## src/rtl/if_pkg.sv

```systemverilog
// ----------------------------------------------------------------------------
// if_pkg
// Shared definitions for the instruction-fetch stage: datapath width, default
// reset PC and sequential PC increment, and the fetch FSM state encoding.
// ----------------------------------------------------------------------------
package if_pkg;

    localparam int XLEN = 32;

    localparam logic [XLEN-1:0] RESET_PC_DEFAULT = 32'h0000_0000;
    localparam logic [XLEN-1:0] PC_STEP_DEFAULT  = 32'd4;

    // IDLE: may issue a request. WAIT: one request outstanding, response
    // wanted. DROP: one request outstanding, response to be thrown away.
    typedef enum logic [1:0] {
        IDLE = 2'd0,
        WAIT = 2'd1,
        DROP = 2'd2
    } fetch_state_e;

endpackage

```

## src/rtl/if_pc_gen.sv

```systemverilog
// ----------------------------------------------------------------------------
// if_pc_gen
// Holds the next fetch address. Loads redirect_pc on a redirect, otherwise
// advances by PC_STEP (modulo 2^XLEN) each time a request is granted.
//
// Ports:
//   clk          system clock, rising edge
//   rst_n        asynchronous active-low reset (fetch_pc <= RESET_PC)
//   grant        fetch request accepted this cycle
//   redirect     branch/jump taken; loads redirect_pc
//   redirect_pc  new fetch target
//   fetch_pc     current fetch address
// ----------------------------------------------------------------------------
module if_pc_gen
    import if_pkg::*;
#(
    parameter logic [XLEN-1:0] RESET_PC = RESET_PC_DEFAULT,
    parameter logic [XLEN-1:0] PC_STEP  = PC_STEP_DEFAULT
) (
    input  logic            clk,
    input  logic            rst_n,
    input  logic            grant,
    input  logic            redirect,
    input  logic [XLEN-1:0] redirect_pc,
    output logic [XLEN-1:0] fetch_pc
);

    logic [XLEN-1:0] fetch_pc_q;
    logic [XLEN-1:0] fetch_pc_d;

    // Redirect has priority; the fetch FSM never grants in a redirect cycle,
    // so the ordering only matters for robustness.
    always_comb begin
        fetch_pc_d = fetch_pc_q;
        if (redirect) begin
            fetch_pc_d = redirect_pc;
        end else if (grant) begin
            fetch_pc_d = fetch_pc_q + PC_STEP;
        end
    end

    always_ff @(posedge clk or negedge rst_n) begin
        if (!rst_n) begin
            fetch_pc_q <= RESET_PC;
        end else begin
            fetch_pc_q <= fetch_pc_d;
        end
    end

    assign fetch_pc = fetch_pc_q;

endmodule

```

## src/rtl/if_fetch_unit.sv

```systemverilog
// ----------------------------------------------------------------------------
// if_fetch_unit
// Instruction-fetch stage. Issues at most one outstanding request on the
// req/gnt/rvalid instruction-memory interface, presents pc/IR/valid to the
// IF_ID register, honours stall, and squashes in-flight fetches on redirect.
//
// Ports:
//   clk, rst_n                  clock (rising edge), async active-low reset
//   imem_req/imem_addr          fetch request and address
//   imem_gnt                    request accepted this cycle
//   imem_rvalid/imem_rdata      response valid and instruction word
//   stall                       IF_ID holding; output not consumed
//   redirect/redirect_pc        branch/jump taken and its target
//   if_pc/if_ir/if_valid        presented instruction to IF_ID
//   if_clear                    one-cycle flush to IF_ID after a redirect
//
// Optional feature (macro IF_PERF_CNT_EN):
//   fetch_cnt   responses written to the output register
//   squash_cnt  discarded responses plus redirects that flushed a live output
// ----------------------------------------------------------------------------
module if_fetch_unit
    import if_pkg::*;
#(
    parameter logic [XLEN-1:0] RESET_PC = RESET_PC_DEFAULT,
    parameter logic [XLEN-1:0] PC_STEP  = PC_STEP_DEFAULT
) (
    input  logic            clk,
    input  logic            rst_n,
    output logic            imem_req,
    output logic [XLEN-1:0] imem_addr,
    input  logic            imem_gnt,
    input  logic            imem_rvalid,
    input  logic [XLEN-1:0] imem_rdata,
    input  logic            stall,
    input  logic            redirect,
    input  logic [XLEN-1:0] redirect_pc,
    output logic [XLEN-1:0] if_pc,
    output logic [XLEN-1:0] if_ir,
    output logic            if_valid,
    output logic            if_clear
`ifdef IF_PERF_CNT_EN
    ,
    output logic [31:0]     fetch_cnt,
    output logic [31:0]     squash_cnt
`endif
);

    fetch_state_e    state_q,    state_d;
    logic [XLEN-1:0] req_pc_q,   req_pc_d;
    logic [XLEN-1:0] if_pc_q,    if_pc_d;
    logic [XLEN-1:0] if_ir_q,    if_ir_d;
    logic            if_valid_q, if_valid_d;
    logic            if_clear_q, if_clear_d;

    logic            issue_req;
    logic            load_resp;
    logic            grant;
    logic [XLEN-1:0] fetch_pc;

    if_pc_gen #(
        .RESET_PC (RESET_PC),
        .PC_STEP  (PC_STEP)
    ) u_pc_gen (
        .clk         (clk),
        .rst_n       (rst_n),
        .grant       (grant),
        .redirect    (redirect),
        .redirect_pc (redirect_pc),
        .fetch_pc    (fetch_pc)
    );

    // Next-state and output logic. A request is only issued when the output
    // register is empty or being consumed this cycle, so a response can never
    // find it occupied. rst_n gates the request so nothing is asked for while
    // reset is held. In DROP, a redirect that coincides with the awaited
    // response still retires that response, otherwise nothing would ever
    // release the FSM.
    always_comb begin
        state_d    = state_q;
        req_pc_d   = req_pc_q;
        if_pc_d    = if_pc_q;
        if_ir_d    = if_ir_q;
        if_valid_d = if_valid_q & stall;
        if_clear_d = redirect;
        issue_req  = 1'b0;
        load_resp  = 1'b0;

        case (state_q)
            IDLE: begin
                issue_req = rst_n & ~redirect & (~if_valid_q | ~stall);
                if (issue_req && imem_gnt) begin
                    req_pc_d = fetch_pc;
                    state_d  = WAIT;
                end
            end
            WAIT: begin
                if (imem_rvalid) begin
                    state_d   = IDLE;
                    load_resp = ~redirect;
                end else if (redirect) begin
                    state_d = DROP;
                end
            end
            DROP: begin
                if (imem_rvalid) begin
                    state_d = IDLE;
                end
            end
            default: begin
                state_d = IDLE;
            end
        endcase

        if (load_resp) begin
            if_pc_d    = req_pc_q;
            if_ir_d    = imem_rdata;
            if_valid_d = 1'b1;
        end

        if (redirect) begin
            if_valid_d = 1'b0;
        end
    end

    always_ff @(posedge clk or negedge rst_n) begin
        if (!rst_n) begin
            state_q    <= IDLE;
            req_pc_q   <= '0;
            if_pc_q    <= '0;
            if_ir_q    <= '0;
            if_valid_q <= 1'b0;
            if_clear_q <= 1'b0;
        end else begin
            state_q    <= state_d;
            req_pc_q   <= req_pc_d;
            if_pc_q    <= if_pc_d;
            if_ir_q    <= if_ir_d;
            if_valid_q <= if_valid_d;
            if_clear_q <= if_clear_d;
        end
    end

    assign grant     = issue_req & imem_gnt;
    assign imem_req  = issue_req;
    assign imem_addr = fetch_pc;
    assign if_pc     = if_pc_q;
    assign if_ir     = if_ir_q;
    assign if_valid  = if_valid_q;
    assign if_clear  = if_clear_q;

`ifdef IF_PERF_CNT_EN
    logic [31:0] fetch_cnt_q,  fetch_cnt_d;
    logic [31:0] squash_cnt_q, squash_cnt_d;
    logic        drop_resp;
    logic        flush_live;

    // A response is discarded when it lands in DROP or together with a
    // redirect in WAIT; stray responses in IDLE are not counted.
    always_comb begin
        drop_resp    = imem_rvalid & ((state_q == DROP) | ((state_q == WAIT) & redirect));
        flush_live   = redirect & if_valid_q;
        fetch_cnt_d  = fetch_cnt_q + {31'd0, load_resp};
        squash_cnt_d = squash_cnt_q + {31'd0, drop_resp} + {31'd0, flush_live};
    end

    always_ff @(posedge clk or negedge rst_n) begin
        if (!rst_n) begin
            fetch_cnt_q  <= '0;
            squash_cnt_q <= '0;
        end else begin
            fetch_cnt_q  <= fetch_cnt_d;
            squash_cnt_q <= squash_cnt_d;
        end
    end

    assign fetch_cnt  = fetch_cnt_q;
    assign squash_cnt = squash_cnt_q;
`endif

endmodule

```

## config.mk

```make
export PLATFORM = asap7
export DESIGN_NAME = if_fetch_unit
export DESIGN_NICKNAME = d
export VERILOG_FILES = /design/src/rtl/if_pkg.sv /design/src/rtl/if_pc_gen.sv /design/src/rtl/if_fetch_unit.sv
export SDC_FILE = /design/constraint.sdc
export NUM_CORES = 1
export LEC_CHECK = 0
export BUFFER_PORTS_ARGS = -buffer_cell BUFx2_ASAP7_75t_R
export CAP_MARGIN = 30
export CORE_MARGIN = 1
export CORE_UTILIZATION = 45
export CORNER = BC
export CTS_CLUSTER_DIAMETER = 25
export DETAILED_ROUTE_END_ITERATION = 8
export PLACE_DENSITY = 0.7
export REMOVE_ABC_BUFFERS = 1
export SETUP_SLACK_MARGIN = 50.0
export SYNTH_ARGS = -nofsm -noshare
export SYNTH_HDL_FRONTEND = slang
export SYNTH_HIERARCHICAL = 1
export SYNTH_MINIMUM_KEEP_SIZE = 0
export SYNTH_SLANG_ARGS = --single-unit
```

## constraint.sdc

```tcl
# times in ps, capacitances in fF
create_clock -name clk -period 720 [get_ports clk]
set_input_delay 72 -clock clk [delete_from_list [all_inputs] [get_ports clk]]
set_output_delay 72 -clock clk [all_outputs]
set_load 1 [all_outputs]
```

==> results.cfg <==
[route]
first_pass_iters = 4
routed_wl_mm = 1.982
drc = 0
ant_nets = 0
drt-initial-drc-count = 117
wl_per_cell_um = 1.922
vias_per_cell = 6.405
vias = 6604

[timing]
finalHoldViolCount = 0
fmax_mhz = 2428
finalClockSkew_ps = 4.162
relSlewSlack_pct = 41.71
slew_viol_final = 0
finalSetupViolCount = 0
worstMarginPinSlew_ps = 186.5
finalCritPeriodShare_pct = 57.21
setup_tns_ps = 0
rsz0062_at_grt = no
fin_crit_ps = 411.9

[power]
ir_worst_vdd_uv = 2863
p_switching_uw = 258.7
p_leak_nw = 54.39
p_int_uw = 678.0
p_total_uw = 936.8
p_sw_share_pct = 27.62
pwr-share-comb_pct = 25.4
powerDensity_mw_per_mm2 = 7979
p_clk_share_pct = 35.4
p_seq_share_pct = 39.2

[clock_network]
htree_levels = 4
cts_hold_buffers = 0
cts_tree = built
root_buffer = BUFx4
clock_latency_ps = 61
post_cts.repair.setup_buffers = 0
clk_pin_slew_worst_paths_ps = 11
numCtsBuffers = 17
cts_buffer_depth = 2
cts_sinks = 132
cts_resized = 0

[floorplanning]
initial_utilization_pct = 46.20
io_pins = 169
die_h_um = 16.34
fp.dieW_um = 16.34
dieArea_um2 = 266.8
num_rows = 52
core-area_um2 = 200.2

[global_route]
grt_pass1_wl_mm = 3.120
grt_pass1_vias = 6057
grt_use_total_pct = 9.093
grt_max_degree = 63
gr-total-overflow = 0

[layout]
diodes = 0
drive_gt1_share_pct = 35.92
syn_to_final_growth_pct = 26.94
nets = 984

[synthesis]
synth_ff_type = DFFASRHQNx1
async_reset_ff_share_pct = 100.0
netlist_instances = 624
ys_seq_area_share_pct = 54.11
synth-xor-area-share_pct = 2.081
ys_types = 36
synth-compound-area-share_pct = 19.90
ys_warn_count = 33
synth_area_um2 = 92.48
ys_ff_latch = 132
synth_comb_area_leader = compound AO/OA/AOI/OAI gates
synth_fa_ha_area_share_pct = 0
avgSynthCellArea_um2 = 0.1482
synthSimpleGateAreaFrac_pct = 15.31

[status]
status = completed

[run]
cap_violations = 0

[critical_path]
worst_path_max_delay_cell = OA211x2
critPathRequiredTime_ps = 762
end_kind = flip-flop
critPathArrivalTime_ps = 454
crit_fanout = 42
crit_type = in -> reg
slowest_delay_ps = 82
crit_chain = BUFx2 > BUFx3 > INVx2 > OA211x2 > NAND2x2 > INVx3 > INVx1 > OR3x2 > OR3x4 > XNOR2x2 > AO21x1
startpoint_type = primary input

[placement]
gp_routability_congestion = 0.5517
portBuffers = 168
dp_hpwl_mm = 1.411

[hold_path]
hp-class = in -> async
==> final cells by class <==
class	instances	area, um2
multi-input combinational	347	34.50
inverter	110	4.870
clock inverter	3	0.2624
tie	132	5.774
fill	1116	82.76
clock buffer	29	5.672
sequential	132	50.04
timing repair buffer	174	13.25
tap	104	3.033
==> cell usage in the layout, fill, tap and decap left out, types with 4 or more instances in the layout <==
cell type / instances
OR4x1: 14
DFFASRHQNx1: 132
OR2x2: 6
BUFx3: 5
XNOR2x2: 12
AND2x2: 53
BUFx2: 169
BUFx10: 16
AND3x1: 5
AO22x1: 5
TIEHIx1: 132
INVx1: 107
AO21x1: 90
NAND2x1: 38
AOI21x1: 31
OA21x2: 40
OR5x1: 4
NOR2x1: 5
BUFx12: 7
OAI21x1: 7
OR3x1: 12
==> metal layers <==
metal	global-route usage [%]	routed length, um
M7	0	0
M6	0	0
M2	22.36	783
M5	2.785	68
M4	3.068	226
M3	16.75	904
==> synth_stat cells (4+ instances only) <==
master | instances | area share (%)
OR2x2 | 6 | 0.57
BUFx2 | 18 | 1.4
XNOR2x2 | 12 | 2.1
OAI21x1 | 7 | 0.88
OR5x1 | 4 | 0.50
AO21x1 | 90 | 8.5
AND3x1 | 6 | 0.57
OA21x2 | 40 | 4.4
OR3x1 | 12 | 1.1
INVx1 | 107 | 5.1
BUFx6f | 6 | 0.95
AO22x1 | 5 | 0.71
NAND2x1 | 38 | 3.6
AOI21x1 | 31 | 3.9
NOR2x1 | 5 | 0.47
AND2x2 | 53 | 5.0
OR4x1 | 14 | 1.5
BUFx3 | 8 | 0.76
DFFASRHQNx1 | 132 | 54
==> power by group through the flow <==
stage	logic, mW	clock network (mW)	registers, mW
2_1_floorplan	0.149	0	0.368
3_3_place_gp	0.236	0	0.372
3_5_place_dp	0.238	0	0.372
4_1_cts	0.239	0.334	0.368
5_1_grt	0.252	0.343	0.371
6_report	0.238	0.332	0.367
==> sequential cells by signal (all words and copies together) (netlist names) <==
signal / cells
state_q: 2
if_pc: 32
if_valid: 1
if_clear: 1
u_pc_gen/fetch_pc: 32
if_ir: 32
req_pc_q: 32
==> path summary, 6_finish.rpt <==
check                       startpoint               endpoint  slack, ps  depth (start not counted)
max                           redirect  u_pc_gen/fetch_pc[10]        308                         11
min                              rst_n              if_ir[14]          5                          1
max reg2reg                   if_valid  u_pc_gen/fetch_pc[10]        351                          8
min reg2reg                req_pc_q[7]               if_pc[7]         46                          2
max in group asynchronous        rst_n              if_ir[17]        571                          4
min in group clk           imem_rvalid             state_q[1]         18                          2
==> logic make-up (layout without fill, tap and decap cells) <==
family,count (synthesis),count (layout)
AOI/OAI and AO/OA,183,183
xor gates and xnor gates,12,12
buffers and inverters,143,316
DFF,132,132
other,2,132
and+or+nand+nor,152,152
==> worst max-delay path, delay by kind of cell <==
kind | cells | cell delay [ps]
xor gates and xnor gates | 1 | 21
buffers and inverters | 5 | 128
AOI/OAI and AO/OA | 2 | 94
and+or+nand+nor | 3 | 107
==> through the flow <==
step | instances | utilization, % | cell area [um2] | hold WS, ps | setup slack, ps
after detailed placement | 998 | 55.53 | 111.1 | 47.60 | 243.2
after global placement | 997 | 55.37 | 110.8 | 47.30 | 245.7
after global routing | 1031 | 58.65 | 117.4 | 1.470 | 301.0
final | 1031 | 58.65 | 117.4 | 5.125 | 308.1
after floorplan | 721 | - | 95.16 | 46.04 | 320.8
after CTS | 1030 | 58.49 | 117.1 | 16.31 | 301.9
Power figures use the tool's default switching activity.
